==> src/rtl/subseq_gen_if.sv <==
// rtl/subseq_gen_if.sv - handshake and serial-output bundle for the subsequence pattern generator
`timescale 1ns/1ps
interface subseq_gen_if #(
    parameter int PAT_W = 8,
    parameter int LEN_W = 4,
    parameter int REP_W = 4
);
    logic             start;
    logic [PAT_W-1:0] pat;
    logic [LEN_W-1:0] pat_len;
    logic [REP_W-1:0] rep;
    logic             abort;
    logic             x;
    logic             ready;
    logic             busy;
    logic             done;
    logic [2:0]       state;

    modport master (
        output start, pat, pat_len, rep, abort,
        input  x, ready, busy, done, state
    );

    modport slave (
        input  start, pat, pat_len, rep, abort,
        output x, ready, busy, done, state
    );
endinterface

==> src/rtl/subseq_gen.sv <==
// rtl/subseq_gen.sv - MSB-first pattern serializer with repeat count; SUBSEQ_GEN_GAP_EN adds idle gaps between repeats
`timescale 1ns/1ps
module subseq_gen #(
    parameter int PAT_W   = 8,
    parameter int LEN_W   = 4,
    parameter int REP_W   = 4,
    parameter int GAP_LEN = 2
) (
    input  logic         clk,
    input  logic         rst,
    subseq_gen_if.slave  bus
);
    if (GAP_LEN < 1 || (2 ** LEN_W) <= PAT_W) begin : g_bad_params
        $error("subseq_gen: illegal parameter combination");
    end

    typedef enum logic [2:0] {
        IDLE  = 3'd0,
        SHIFT = 3'd1,
        GAP   = 3'd2,
        DONE  = 3'd3
    } state_t;

    state_t           st, st_d;
    logic [PAT_W-1:0] pat_q, pat_d, sh;
    logic [LEN_W-1:0] len_q, len_d, idx_q, idx_d, len_eff;
    logic [REP_W-1:0] rep_q, rep_d, rep_eff;
    logic             x_q, x_d;
`ifdef SUBSEQ_GEN_GAP_EN
    localparam int GAP_W = (GAP_LEN > 1) ? $clog2(GAP_LEN) : 1;
    logic [GAP_W-1:0] gap_q, gap_d;
`endif

    always_comb begin
        len_eff = (bus.pat_len == '0 || bus.pat_len > LEN_W'(PAT_W)) ? LEN_W'(PAT_W) : bus.pat_len;
        rep_eff = (bus.rep == '0) ? REP_W'(1) : bus.rep;
    end

    always_ff @(posedge clk) begin
        if (rst) st <= IDLE;
        else     st <= st_d;
    end

    // All next values come from here; x is the bit selected by the next index.
    always_comb begin
        st_d  = st;
        pat_d = pat_q;
        len_d = len_q;
        idx_d = idx_q;
        rep_d = rep_q;
        x_d   = 1'b0;
        sh    = '0;
`ifdef SUBSEQ_GEN_GAP_EN
        gap_d = gap_q;
`endif
        case (st)
            IDLE: begin
                if (bus.start) begin
                    pat_d = bus.pat;
                    len_d = len_eff;
                    idx_d = len_eff - LEN_W'(1);
                    rep_d = rep_eff;
                    sh    = bus.pat >> idx_d;
                    x_d   = sh[0];
                    st_d  = SHIFT;
                end
            end
            SHIFT: begin
                if (bus.abort) begin
                    st_d = IDLE;
                end else if (idx_q != '0) begin
                    idx_d = idx_q - LEN_W'(1);
                    sh    = pat_q >> idx_d;
                    x_d   = sh[0];
                end else if (rep_q > REP_W'(1)) begin
                    rep_d = rep_q - REP_W'(1);
                    idx_d = len_q - LEN_W'(1);
`ifdef SUBSEQ_GEN_GAP_EN
                    gap_d = '0;
                    st_d  = GAP;
`else
                    sh    = pat_q >> idx_d;
                    x_d   = sh[0];
`endif
                end else begin
                    st_d = DONE;
                end
            end
            GAP: begin
`ifdef SUBSEQ_GEN_GAP_EN
                if (bus.abort) begin
                    st_d = IDLE;
                end else if (gap_q == GAP_W'(GAP_LEN - 1)) begin
                    sh   = pat_q >> idx_q;
                    x_d  = sh[0];
                    st_d = SHIFT;
                end else begin
                    gap_d = gap_q + GAP_W'(1);
                end
`else
                st_d = IDLE;
`endif
            end
            DONE:    st_d = IDLE;
            default: st_d = IDLE;
        endcase
    end

    always_ff @(posedge clk) begin
        if (rst) begin
            pat_q <= '0;
            len_q <= '0;
            idx_q <= '0;
            rep_q <= '0;
            x_q   <= 1'b0;
`ifdef SUBSEQ_GEN_GAP_EN
            gap_q <= '0;
`endif
        end else begin
            pat_q <= pat_d;
            len_q <= len_d;
            idx_q <= idx_d;
            rep_q <= rep_d;
            x_q   <= x_d;
`ifdef SUBSEQ_GEN_GAP_EN
            gap_q <= gap_d;
`endif
        end
    end

    always_comb begin
        bus.x     = x_q;
        bus.ready = (st == IDLE);
        bus.busy  = (st == SHIFT) || (st == GAP);
        bus.done  = (st == DONE);
        bus.state = st;
    end
endmodule

==> src/flat_wrapper.sv <==
// flat-port wrapper written by rule: the top's interface ports become plain ports
module subseq_gen_flat 
#(
    parameter int PAT_W   = 8,
    parameter int LEN_W   = 4,
    parameter int REP_W   = 4,
    parameter int GAP_LEN = 2
)
  (clk, rst, bus_start, bus_pat, bus_pat_len, bus_rep, bus_abort, bus_x, bus_ready, bus_busy, bus_done, bus_state);
  subseq_gen_if #(.PAT_W(PAT_W), .LEN_W(LEN_W), .REP_W(REP_W)) bus_i ();
  input  logic clk;
  input  logic rst;
  input wire logic [$bits(bus_i.start)-1:0] bus_start;
  input wire logic [$bits(bus_i.pat)-1:0] bus_pat;
  input wire logic [$bits(bus_i.pat_len)-1:0] bus_pat_len;
  input wire logic [$bits(bus_i.rep)-1:0] bus_rep;
  input wire logic [$bits(bus_i.abort)-1:0] bus_abort;
  output wire logic [$bits(bus_i.x)-1:0] bus_x;
  output wire logic [$bits(bus_i.ready)-1:0] bus_ready;
  output wire logic [$bits(bus_i.busy)-1:0] bus_busy;
  output wire logic [$bits(bus_i.done)-1:0] bus_done;
  output wire logic [$bits(bus_i.state)-1:0] bus_state;
  assign bus_i.start = bus_start;
  assign bus_i.pat = bus_pat;
  assign bus_i.pat_len = bus_pat_len;
  assign bus_i.rep = bus_rep;
  assign bus_i.abort = bus_abort;
  assign bus_x = bus_i.x;
  assign bus_ready = bus_i.ready;
  assign bus_busy = bus_i.busy;
  assign bus_done = bus_i.done;
  assign bus_state = bus_i.state;
  subseq_gen #(.PAT_W(PAT_W), .LEN_W(LEN_W), .REP_W(REP_W), .GAP_LEN(GAP_LEN)) u_core (.clk(clk), .rst(rst), .bus(bus_i));
endmodule
==> config.mk <==
export PLATFORM = asap7
export DESIGN_NAME = subseq_gen_flat
export DESIGN_NICKNAME = d
export VERILOG_FILES = /design/src/rtl/subseq_gen_if.sv /design/src/rtl/subseq_gen.sv /design/src/flat_wrapper.sv
export SDC_FILE = /design/constraint.sdc
export NUM_CORES = 1
export LEC_CHECK = 0
export BUFFER_PORTS_ARGS = -buffer_cell BUFx4_ASAP7_75t_R
export CAP_MARGIN = 40
export CORE_ASPECT_RATIO = 0.6
export CORE_UTILIZATION = 50
export CORNER = TC
export CTS_CLUSTER_DIAMETER = 15
export DETAILED_ROUTE_END_ITERATION = 16
export PLACE_DENSITY = 0.82
export SLEW_MARGIN = 10
export SYNTH_ARGS = -nofsm -noshare
export SYNTH_HDL_FRONTEND = slang
export SYNTH_SLANG_ARGS = --single-unit
==> constraint.sdc <==
# times in ps, capacitances in fF
create_clock -name clk -period 260 [get_ports clk]
set_clock_uncertainty 5 [all_clocks]
set_input_delay 39 -clock clk [delete_from_list [all_inputs] [get_ports clk]]
set_output_delay 39 -clock clk [all_outputs]
set_load 1 [all_outputs]
## Word level (Yosys, flattened, before mapping)

Index checks and enable logic that the tools add are counted.

| cells by class | value |
|---|---|
| reduce and logical (&&, ||, !) cells | 11 |
| $add $sub $neg | 4 |
| shifts and indexed selects | 3 |
| order comparisons | 2 |
| mux-type cells | 22 |
| equality and inequality tests | 10 |

Operators with widths:

| cell | count |
|---|---|
| 4-bit 2-to-1 mux | 10 |
| 8-bit by 4-bit right shift with 1-bit output | 3 |
| 4-bit case mux with 2 select lines | 2 |
| 4-bit by 1-bit subtractor with 4-bit output, second input constant | 4 |
| 3-bit 2-to-1 mux | 4 |
| 4-bit zero test | 2 |
| 3-bit by 2-bit == test with 1-bit output, second input constant | 2 |
| 2-bit != test, second input constant | 3 |
| 3-bit != test, second input constant | 2 |
| 3-bit case mux with 2 select lines | 1 |
| 5-bit AND reduction | 1 |
| 4-bit by 1-bit greater-than comparator with 1-bit output, second input constant | 1 |
| 4-bit greater-than comparator, second input constant | 1 |
| 1-bit 2-to-1 mux | 4 |
| 4-bit AND reduction | 1 |
| 4-bit nonzero test | 1 |
| 3-bit by 1-bit == test with 1-bit output, second input constant | 1 |
| 3-bit zero test | 1 |
| 3-bit by 1-bit != test with 1-bit output, second input constant | 1 |
| 3-bit AND reduction | 1 |
| 1-bit logical OR | 2 |
| 2-bit by 1-bit != test with 1-bit output, second input constant | 1 |
| 1-bit case mux with 2 select lines | 1 |
| 2-bit AND reduction | 1 |
| 2-bit nonzero test | 1 |

| word-level totals | value |
|---|---|
| output and inout port bits | 7 |
| input port bits | 20 |
| bits in registers | 24 |

## Logic depth before layout (Yosys ltp)

Gate-level depths: netlist (run 1).

| logic depth | value |
|---|---|
| depth after elaboration | 7 |
| gate-level depth with buffers | 7 |

## Worst setup path before layout (run 1)

Ideal clock, no wire load.

| timing | value |
|---|---|
| path type | register -> register |
| start point | register u_core.len_q[1] |
| end point | register u_core.x_q, in the netlist u_core.bus.x |
| data required time | 233.5 ps |
| setup time | 21.5 ps |
| cell stages (with the launch flop) | 7 |
| arrival time | 239.6 ps |
| slack | -6.1 ps |
| cells stage by stage | DFFHQNx1 -> AND3x1 -> XNOR2x2 -> OR3x1 -> OR4x1 -> OA22x2 -> OAI22x1 |

| on the way | value |
|---|---|
| word-level cells in the longest chain between the ends | 6 |

Ends and longest elaborated chain:

| element | RTL line | text |
|---|---|---|
| start, declared | subseq_gen.sv:26 | `logic [LEN_W-1:0] len_q, len_d, idx_q, idx_d, len_eff;` |
| start signal, assigned | subseq_gen.sv:121 | `len_q <= len_d;` |
| 4-bit by 1-bit subtractor with 4-bit output | subseq_gen.sv:77 | `idx_d = len_q - LEN_W'(1);` |
| 8-bit by 4-bit right shift with 1-bit output | subseq_gen.sv:82 | `sh = pat_q >> idx_d;` |
| 1-bit 2-to-1 mux | subseq_gen.sv:75 | `end else if (rep_q > REP_W'(1)) begin` |
| 1-bit 2-to-1 mux | subseq_gen.sv:71 | `end else if (idx_q != '0) begin` |
| 1-bit 2-to-1 mux | subseq_gen.sv:69 | `if (bus.abort) begin` |
| 1-bit case mux with 2 select lines | subseq_gen.sv:56 | `case (st)` |
| end signal, assigned | subseq_gen.sv:115 | `x_q <= 1'b0;` |
| end signal, assigned | subseq_gen.sv:124 | `x_q <= x_d;` |
| end, declared | subseq_gen.sv:28 | `logic x_q, x_d;` |

Every way passes these cells.
A chain may end at the register's enable or synchronous reset.

## Final worst setup path (run 1)

| timing | value |
|---|---|
| start point | register u_core.idx_q[0] |
| end point | register u_core.x_q, in the netlist u_core.bus.x |

| on the way | value |
|---|---|
| word-level cells in the longest chain between the ends | 5 |
| elaborated cells between the ends (all ways) | 6 |
| classes of those cells | 1 x add/sub; 1 x shift; 3 x mux; 1 x reduce/logical |

Ends and longest elaborated chain:

| element | RTL line | text |
|---|---|---|
| start, declared | subseq_gen.sv:26 |  |
| start signal, assigned | subseq_gen.sv:122 | `idx_q <= idx_d;` |
| 4-bit by 1-bit subtractor with 4-bit output | subseq_gen.sv:72 | `idx_d = idx_q - LEN_W'(1);` |
| 8-bit by 4-bit right shift with 1-bit output | subseq_gen.sv:73 | `sh = pat_q >> idx_d;` |
| 1-bit 2-to-1 mux (*) | subseq_gen.sv:71 |  |
| 1-bit 2-to-1 mux (*) | subseq_gen.sv:69 |  |
| 1-bit case mux with 2 select lines (*) | subseq_gen.sv:56 |  |

Every way passes the cells marked *; elsewhere a longest branch is shown, timed or not.

==> qor.csv, run 1 <==
stage,metric,value,unit
timing,worst_slack,0.5322,ps
cts,numCtsBuffers,3,
floorplanning,initial_core_util,51.59,%
detailed_routing,wl_m4,69,um
setup_path,crit_type,flop to flop,
floorplanning,rows,19,
detailed_routing,ant_nets,0,
cells_and_area,mostFrequentLayoutCell,BUFx4,
placed_design,post-place-ws,2.083,ps
pwr,leakagePower,25.74,nW
setup_path,crit_chain,"BUFx6f, OR3x1, OA21x2, AND4x1, OR4x1, OA22x2, OAI22x1",
pwr,pwr-share-clk,25.2,%
placed_design,post-dp-hpwl,368.5,um
timing,slew_headroom,60.31,%
synthesis,synthAdderAreaFrac,0,%
cts,cts_tree,done,
timing,slew_violations,0,
global_route,grt_pass1_vias,1640,
setup_path,cp_max_fo,8,
timing,hold_viol,0,
setup_path,crit_buf_inv,1,
detailed_routing,drtIter0Drc,31,
detailed_routing,dr.pass1.iters,4,
setup_path,worstPathRequired,291,ps
setup_path,cp.arrival,290,ps
pwr,power_frac_comb,37.8,%
cts,root_buffer,BUFx2,
cts,clk_pin_slew,45,ps
synthesis,avgSynthCellArea,0.1192,sq um
floorplanning,num_io_pins,27,
detailed_routing,wl_m3,192,um
floorplanning,core,44.60,sq um
cts,clock_path_buffers,2,
synthesis,ys_seq_area_share,29.15,%
setup_path,crit_path_top_delay_cell,DFFHQNx1,
synthesis,synth-compound-area-share,28.33,%
cts,cts.sinks,23,
synthesis,synth_top_cell_area_share,29.15,%
detailed_routing,vias_per_cell,7.104,
timing,rsz0062_at_grt,yes,
synthesis,ys.flop_type,DFFHQNx1,
pwr,p_int,0.2393,mW
pwr,p_switching,0.1014,mW
cells_and_area,final.fill_count,229,
cells_and_area,area_delta_synth_final,23.70,%
pwr,seqPwrFrac,37.0,%
setup_path,cpPeakStageDelay,69,ps
timing,timing.fmax,3.854,GHz
pwr,ir_drop,4.418,mV
run,cap_viol_max_count,0,
global_route,grt.total_usage,7.824,%
placed_design,place_congestion,0.5849,
floorplanning,fp.dieW,10.76,um
synthesis,synthCells,193,
setup_path,end_kind,flop,
floorplanning,dieArea,78.03,sq um
cells_and_area,diodes,0,
synthesis,syn-num-nets,213,
floorplanning,die_h,7.254,um
cells_and_area,fin_nets,253,
setup_path,crit_family,simple AND/OR/NAND/NOR gates,
detailed_routing,postRouteWirelength,482,um
setup_path,cp-start-kind,flop,
timing,period_needed,259.5,ps
synthesis,synthSimpleGateAreaFrac,30.86,%
pwr,switching_share,29.77,%
cts,clk_latency,51,ps
detailed_routing,vias,1918,
synthesis,synth_area_leaders,"DFFHQNx1, OA211x2, NAND2x1",
global_route,grt.overflow.total,0,
timing,finalCritPeriodShare,99.80,%
synthesis,synth_xor_area_share,4.183,%
synthesis,synth_comb_area_leader,simple AND/OR/NAND/NOR gates,
synthesis,synth.distinct_cells,32,
synthesis,syn_area,23.01,sq um
detailed_routing,wl_per_cell,1.785,um
synthesis,synth_warnings,1,
detailed_routing,drcViolationCount,0,
synthesis,synth_top_area_cell,DFFHQNx1,
global_route,grt_max_degree,21,
hold_path,hold_path_class,primary input to flop,
global_route,grt_pass1_wl,762,um
timing,setup_violations,0,
cts,h-tree-depth,1,
cells_and_area,drive_above_1_share,47.41,%
synthesis,synth-seq-cells,23,
detailed_routing,drt-m2-wl,207,um
run_status,status,"complete, no violations",
pwr,power_density,11980,nW/um^2
cells_and_area,final_cell_mix,"BUFx4, DFFHQNx1, NAND2x1, OA211x2, BUFx3",
timing,tightest_slew,127.0,ps
synthesis,synthArstFlopShare,0,%
timing,hold_slack,10.71,ps
placed_design,portBuffers,25,
final cells by class:
cell class	instances	area (sq um)	area share (%)
Clock buffer	4	0.6561	2.305
Tie cell	1	0.04374	0.1537
Tap cell	38	1.108	3.893
Timing Repair Buffer	45	4.461	15.68
Multi-Input combinational cell	143	14.76	51.84
Inverter	16	0.7290	2.561
Sequential cell	23	6.707	23.57
metal layers:
layer | GRT usage [%] | vias to the layer above | share of wire [%]
M1 | - | 759 | -
M2 | 21.47 | 993 | 43
M3 | 12.26 | 147 | 40
M4 | 3.175 | 19 | 14
M5 | 1.666 | 0 | 2.5
M6 | 0 | 0 | 0
M7 | 0 | - | 0
kinds of logic after synthesis:
kind of cell	count (synthesis)
buffers and inverters	26
flip-flops	23
AND/OR/NAND/NOR	78
AO/OA/AOI/OAI	59
XOR/XNOR	6
other	1
sequential cells by signal (all words and copies together), names as in the netlist:
name,flops
u_core.bus.state,2
u_core.bus.x,1
u_core.idx_q,4
u_core.len_q,4
u_core.pat_q,8
u_core.rep_q,4
per-stage QoR:
step	util [%]	cell area [sq um]	cells	setup TNS [ps]	total power, mW
final	63.81	28.46	270	0	0.3408
after global routing	63.81	28.46	270	-4.679	0.3489
after CTS	62.86	28.04	266	0	0.3359
after detailed placement	60.31	26.90	259	0	0.2495
after global placement	60.31	26.90	259	0	0.2489
after floorplan	-	23.01	193	0	0.2246
repair_timing:
action,in CTS,in global routing
setup buffers,2,4
hold endpoints to repair,2,0
hold buffers,1,0
resized for setup,3,2
pin swaps,0,3
endpoints found under the setup margin,2,2
tightest hold or removal path, stage by stage:
cell    delay, ps
BUFx2          13
BUFx4          24
NOR2x1         11
cell usage after synthesis (6+ instances only):
library cell,n
BUFx2,6
DFFHQNx1,23
AND3x1,15
OA21x2,12
NOR2x1,8
NAND2x1,17
AO21x1,15
INVx1,15
OA211x2,16
AND2x2,15
OR3x1,9
final timing paths:
check	start	endpoint	slack, ps	depth (start not counted)
min reg2reg	u_core.idx_q[1]$_SDFFE_PP0P_	u_core.idx_q[1]$_SDFFE_PP0P_	79	2
min	rst	u_core.rep_q[2]$_SDFFE_PP0P_	11	3
max reg2reg	u_core.idx_q[0]$_SDFFE_PP0P_	u_core.bus.x$_SDFF_PP0_	0.5	7
max	u_core.idx_q[0]$_SDFFE_PP0P_	u_core.bus.x$_SDFF_PP0_	0.5	7
power groups by stage:
stage / Clock, mW / Combinational, mW / Sequential, mW
global route: 0.0889 / 0.134 / 0.126
finish: 0.0858 / 0.129 / 0.126
CTS: 0.0864 / 0.124 / 0.126
detailed placement: 0 / 0.119 / 0.130
floorplan: 0 / 0.0950 / 0.130
global placement: 0 / 0.119 / 0.130
(Power assumes the default switching activity.)
==> inputs of run 2 (changes only) <==
Settings changed: BUFFER_PORTS_ARGS -buffer_cell BUFx4_ASAP7_75t_R to default, CELL_PAD_IN_SITES_DETAIL_PLACEMENT from default to 0, CELL_PAD_IN_SITES_GLOBAL_PLACEMENT from default to 1, CORE_UTILIZATION 50 to 44, DONT_BUFFER_PORTS from default to 1, PLACE_DENSITY 0.82 to 0.83.
==> run 2 against run 1 <==
Critical path depth decreased by 1; clock power increased by 1%; sequential cell count unchanged; non-clock buffer count decreased by 14; global-route usage decreased by 0.96 points; combinational power decreased by 6%; critical endpoint is now u_core.rep_q[3]$_SDFFE_PP0P_; largest cell class unchanged; largest power group is now registers; highest routed layer unchanged.
==> qor.csv, run 2 (synthesized netlist as in run 1, its figures left out) <==
stage,metric,value,unit,change
detailed_routing,wl_per_cell,1.888,um,+5.7%
placed_design,place_congestion,0.5580,,-4.6%
cells_and_area,area_delta_synth_final,16.35,%,
setup_path,crit_type,flop to flop,,
setup_path,r2r_slack,5,ps,+5 ps
detailed_routing,wl_m4,48,um,-30%
global_route,grt-busiest-layer,M2,,
cts,clk_pin_slew,45,ps,about the same
setup_path,worstPathRequired,309,ps,+18 ps
cells_and_area,mostFrequentLayoutCell,DFFHQNx1,,
global_route,grt_pass1_vias,1688,,+2.9%
cts,cts.sinks,23,,unchanged
run_status,status,"complete, no violations",,
setup_path,cp_max_fo,3,,-5
cells_and_area,largest_reg_flops,8,,unchanged
cts,cts_tree,done,,
setup_path,cp-start-kind,flop,,
cts,h-tree-depth,1,,unchanged
cells_and_area,final_cell_mix,"DFFHQNx1, NAND2x1, OA211x2, BUFx3",,
run,cap_viol_max_count,0,,unchanged
timing,tightest_slew,129.6,ps,+2.568 ps
detailed_routing,dr.pass1.iters,3,,-1
cts,clk_latency,52,ps,about the same
detailed_routing,drcViolationCount,0,,unchanged
floorplanning,rows,20,,+1
placed_design,post-dp-hpwl,371.4,um,+0.79%
cells_and_area,final.fill_count,253,,+10%
global_route,use_m4,2.726,%,-0.45 points
cells_and_area,multiInputGateArea,14.76,sq um,unchanged
timing,rsz0062_at_grt,no,,
setup_path,end_kind,flop,,
timing,timing.fmax,3.923,GHz,+1.8%
detailed_routing,ant_nets,0,,unchanged
floorplanning,fp.dieW,11.34,um,+5.4%
global_route,grt.total_usage,6.867,%,-0.96 points
hold_path,hold_path_class,primary input to flop,,
cells_and_area,largest_register,u_core.pat_q,,
global_route,gr-usage-m2,17.18,%,-4.3 points
cts,root_buffer,BUFx2,,
timing,setup_tns,0,ps,unchanged
floorplanning,core,50.16,sq um,+12%
placed_design,dp_cells,239,,-7.7%
setup_path,crit_path_top_delay_cell,DFFHQNx1,,
cells_and_area,diodes,0,,unchanged
pwr,leakagePower,23.01,nW,-11%
cells_and_area,register_area,6.707,sq um,unchanged
floorplanning,initial_core_util,45.87,%,-5.7 points
global_route,grt_max_degree,21,,unchanged
pwr,power_density,12470,nW/um^2,+4.1%
timing,period_needed,254.9,ps,-4.583 ps
detailed_routing,vias_per_cell,7.120,,+0.23%
detailed_routing,wl_m3,214,um,+11%
detailed_routing,postRouteWirelength,487,um,+1.0%
timing,finalCritPeriodShare,98.03,%,-1.8 points
cells_and_area,stdcell_count,258,,-4.4%
detailed_routing,drt-m2-wl,210,um,+1.4%
floorplanning,die_h,7.601,um,+4.8%
pwr,ir_drop,4.622,mV,+4.6%
floorplanning,num_io_pins,27,,unchanged
cells_and_area,fin_nets,239,,-5.5%
global_route,grt_pass1_wl,766,um,+0.52%
global_route,m3_usage,12.21,%,-0.046 points
floorplanning,dieArea,86.16,sq um,+10%
detailed_routing,vias,1837,,-4.2%
detailed_routing,drtIter0Drc,31,,unchanged
placed_design,portBuffers,0,,-100%
timing,setup_violations,0,,unchanged
cells_and_area,drive_above_1_share,44.04,%,-3.4 points
timing,slew_headroom,59.51,%,-0.80 points
timing,slew_violations,0,,unchanged
cts,clock_path_buffers,2,,unchanged
setup_path,cpPeakStageDelay,71,ps,+2 ps
cts,numCtsBuffers,3,,unchanged
global_route,grt.overflow.total,0,,unchanged
setup_path,cp.arrival,304,ps,+14 ps
timing,hold_viol,0,,unchanged
setup_path,crit_chain,"AND4x2, OA21x2, AND4x1, OAI21x1, AO21x1, OA211x2",,
## run 2: cell count changes in the layout (fill, tap and decap cells not counted), sizes merged
cell	change
BUF	-14
## run 2: final cells by class
cell class | instances | area share [%]
well taps | 40 | 4.357
flip-flops and latches | 23 | 25.05
clock buffers | 4 | 2.451
tie cells | 1 | 0.1634
multi-input cells | 143 | 55.12
repair buffers | 31 | 10.13
inverters | 16 | 2.723
## run 2: final timing paths
check	cells past startpoint	start	endpoint
min reg2reg	2	u_core.len_q[3]$_SDFFE_PP0P_	u_core.len_q[3]$_SDFFE_PP0P_
max reg2reg	6	u_core.idx_q[0]$_SDFFE_PP0P_	u_core.rep_q[3]$_SDFFE_PP0P_
min	3	bus_abort	u_core.bus.x$_SDFF_PP0_
max	6	u_core.idx_q[0]$_SDFFE_PP0P_	u_core.rep_q[3]$_SDFFE_PP0P_
## run 2: per-layer routing
metal | up-vias | part of all wire (%)
M3 | 105 | 44
M4 | 16 | 9.9
M6 | 0 | 0
M5 | 0 | 2.5
M1 | 731 | -
M2 | 985 | 43
M7 | - | 0
## run 2: worst max-delay path: cells and delay by family, from the launching register on
family             cells  cell delay, ps
AOI/OAI and AO/OA      4              97
and+or+nand+nor        2              84
DFF                    1              71
## run 2: through the flow
stage	power, mW	hold WS (ps)	utilization, %	setup WS, ps	area, sq um
2_1_floorplan	0.2246	29.69	-	1.372	23.01
3_3_place_gp	0.2398	30.53	49.42	13.17	24.79
3_5_place_dp	0.2409	31.00	49.42	10.59	24.79
4_1_cts	0.3262	3.263	52.47	5.584	26.32
5_1_grt	0.3419	1.522	53.37	0.6384	26.77
6_report	0.3338	0.9467	53.37	5.115	26.77
## run 2: repair_timing
action,4_1_cts,5_1_grt
endpoints found under the hold margin,12,0
endpoints found under the setup margin,0,1
gates resized for setup,0,4
setup buffers,0,2
hold buffers,12,0
## run 2: where the power goes
group	total, mW	switching (mW)	internal, mW
logic	0.121	0.0530	0.0679
registers	0.126	0.00975	0.116
clock network	0.0869	0.0369	0.0500
total	0.334	0.0997	0.234
==> inputs of run 3 (changes only) <==
Settings changed: ABC_AREA from default to 1, CELL_PAD_IN_SITES_DETAIL_PLACEMENT 0 to default, CELL_PAD_IN_SITES_GLOBAL_PLACEMENT 1 to default, CORE_UTILIZATION 44 to 50, PLACE_DENSITY 0.83 to 0.76.
==> run 3 against run 2 <==
First-iteration DRC count shrank 35%; global-route usage grew 0.18 points; power grew 8.1%; design area grew 7.7%; worst hold slack gained 1.2 ps; sequential share of layout area shrank 1.7 points; synthesized cell count grew 15%; synthesized area grew 11%; via count shrank 1.8%; non-clock buffer count is the same; highest routed layer unchanged.
==> qor.csv, run 3 <==
stage,metric,value,unit,change
run_status,status,"complete, no violations",,
timing,tightest_slew,90.51,ps,-39.05 ps
pwr,ir_drop,4.099,mV,-11%
cells_and_area,mostFrequentLayoutCell,INVx1,,
cells_and_area,fin_nets,266,,+11%
timing,period_needed,253.0,ps,-1.895 ps
cts,root_buffer,BUFx2,,
timing,hold_viol,0,,unchanged
cells_and_area,diodes,0,,unchanged
floorplanning,initial_core_util,51.68,%,+5.8 points
pwr,power_density,12510,nW/um^2,+0.30%
placed_design,post-dp-hpwl,370.2,um,-0.32%
synthesis,synth.distinct_cells,31,,-3.1%
cts,numCtsBuffers,3,,unchanged
global_route,grt_pass1_vias,1665,,-1.4%
detailed_routing,vias,1804,,-1.8%
synthesis,synthTopCellsByCount,"INVx1, NAND2x1, OA21x2",,
synthesis,synth_top_cell_area_share,26.18,%,-3.0 points
cts,h-tree-depth,1,,unchanged
floorplanning,fp.dieW,11.24,um,-0.84%
timing,timing.fmax,3.953,GHz,+0.75%
setup_path,cp.arrival,304,ps,about the same
global_route,grt.total_usage,7.052,%,+0.18 points
detailed_routing,ant_nets,0,,unchanged
detailed_routing,drcViolationCount,0,,unchanged
timing,setup_violations,0,,unchanged
cells_and_area,register_area,6.721,sq um,+0.22%
detailed_routing,dr.pass1.iters,2,,-1
cts,clk_pin_slew,42,ps,-3 ps
cells_and_area,final_cell_mix,"INVx1, NAND2x1, OA21x2",,
cts,clock_path_buffers,2,,unchanged
timing,finalCritPeriodShare,97.30,%,-0.73 points
cells_and_area,multiInputGateArea,16.23,sq um,+10%
detailed_routing,postRouteWirelength,461,um,-5.3%
placed_design,post-place-ws,4.376,ps,-6.215 ps
setup_path,r2r_slack,7,ps,+2 ps
synthesis,synthArstFlopShare,0,%,unchanged
synthesis,synth_top_area_cell,DFFHQNx1,,
cts,cts.sinks,23,,unchanged
timing,slew_violations,0,,unchanged
synthesis,synth-seq-cells,23,,unchanged
pwr,power,0.3607,mW,+8.1%
timing,hold_slack,2.126,ps,+1.180 ps
detailed_routing,drtIter0Drc,20,,-35%
placed_design,portBuffers,0,,unchanged
placed_design,dp_cells,264,,+10%
setup_path,cp-start-kind,flop,,
synthesis,ys_seq_area_share,26.18,%,-3.0 points
synthesis,synth_area_leaders,"DFFHQNx1, OA21x2, NAND2x1",,
floorplanning,num_io_pins,27,,unchanged
synthesis,yosysMostFrequentCell,INVx1,,
pwr,leakagePower,22.65,nW,-1.6%
cts,cts_tree,done,,
cells_and_area,largest_reg_flops,8,,unchanged
cells_and_area,area_delta_synth_final,12.58,%,
synthesis,synth_warnings,1,,unchanged
floorplanning,dieArea,84.79,sq um,-1.6%
timing,slew_headroom,71.72,%,+12 points
floorplanning,core,49.57,sq um,-1.2%
setup_path,end_kind,flop,,
cells_and_area,stdcell_count,285,,+10%
floorplanning,die_h,7.544,um,-0.75%
global_route,grt_max_degree,14,,-33%
timing,setup_tns,0,ps,unchanged
global_route,grt_pass1_wl,767,um,+0.13%
cells_and_area,largest_register,u_core.pat_q,,
hold_path,hold_path_class,primary input to flop,,
synthesis,ys.flop_type,DFFHQNx1,,
cells_and_area,drive_above_1_share,36.73,%,-7.3 points
floorplanning,rows,20,,unchanged
synthesis,syn_area,25.62,sq um,+11%
synthesis,avgSynthCellArea,0.1159,sq um,-2.8%
detailed_routing,wl_per_cell,1.618,um,-14%
cts,clk_latency,50,ps,-2 ps
timing,worst_slack,7.009,ps,+1.895 ps
placed_design,place_congestion,0.5524,,-1.0%
setup_path,cp_max_fo,5,,+2
setup_path,crit_type,flop to flop,,
setup_path,worstPathRequired,311,ps,+2 ps
detailed_routing,vias_per_cell,6.330,,-11%
run,cap_viol_max_count,0,,unchanged
synthesis,synthCells,221,,+15%
global_route,grt.overflow.total,0,,unchanged
synthesis,syn-num-nets,241,,+13%
cells_and_area,final.fill_count,249,,-1.6%
==> run 3: changes by cell type after synthesis, moves of 6 or more <==
cell	previous run	this run
AND2x2	15	5
AND3x1	15	5
AOI21x1	3	14
INVx1	15	31
NAND2x1	17	25
NOR2x1	8	22
OA211x2	16	4
OA21x2	12	25
OAI21x1	4	10
OR3x1	9	1
==> run 3: logic make-up (layout without fill, tap and decap cells) <==
| kind of cell | after synthesis | count (layout) | share of synthesized area [%] |
|---|---|---|---|
| DFF | 23 | 23 | 26.18 |
| xor gates and xnor gates | 8 | 8 | 5.009 |
| other | 1 | 1 | 0.1707 |
| buffers and inverters | 48 | 72 | 10.30 |
| and+or+nand+nor | 70 | 70 | 27.77 |
| AOI/OAI and AO/OA | 71 | 71 | 30.56 |
==> run 3: cell type report <==
type	count	share of cell area [%]
multi-input combinational	149	56.27
tap	40	4.044
sequential	23	23.31
inverter	37	6.117
clock buffer	4	1.466
tie	1	0.1517
timing repair buffer	31	8.645
==> run 3: stage by stage <==
step	utilization, %	area (sq um)
2_1_floorplan	-	25.62
3_3_place_gp	54.74	27.13
3_5_place_dp	54.74	27.13
4_1_cts	57.79	28.65
5_1_grt	58.18	28.84
6_report	58.18	28.84
==> run 3: repair_timing <==
item	CTS	global route
hold buffers	15	0
resized for setup	0	1
endpoints found under the setup margin	0	5
hold endpoints to repair	17	0
setup buffers	0	2
==> run 3: where the power goes <==
group	switching (mW)	internal, mW
combinational	0.0838	0.0782
clock	0.0335	0.0281
sequential	0.0153	0.122
==> run 3: routing by layer <==
| layer | global-route usage [%] | wire [um] | vias up |
|---|---|---|---|
| M7 | 0 | 0 | - |
| M2 | 18.71 | 213 | 937 |
| M4 | 2.894 | 44 | 21 |
| M6 | 0 | 0 | 0 |
| M1 | - | - | 755 |
| M5 | 1.902 | 17 | 0 |
| M3 | 11.36 | 185 | 91 |
==> run 3: final timing paths <==
kind	startpoint	to	depth (start not counted)
setup reg to reg	u_core.bus.state[0]$_SDFFE_PP0P_	u_core.idx_q[2]$_SDFFE_PP0P_	9
hold / removal	bus_rep[3]	u_core.rep_q[3]$_SDFFE_PP0P_	3
hold reg to reg	u_core.pat_q[2]$_SDFFE_PP0P_	u_core.pat_q[2]$_SDFFE_PP0P_	1
setup / recovery	u_core.bus.state[0]$_SDFFE_PP0P_	u_core.idx_q[2]$_SDFFE_PP0P_	9
==> run 3: critical path, cell delays in order, from the launching register on <==
cell      delay, ps
DFFHQNx2         82
INVx5            14
NAND2x2          15
NOR2x2           20
NOR2x2           17
INVx2            11
OAI21x1          21
BUFx3            27
AO21x1           22
OA21x2           23
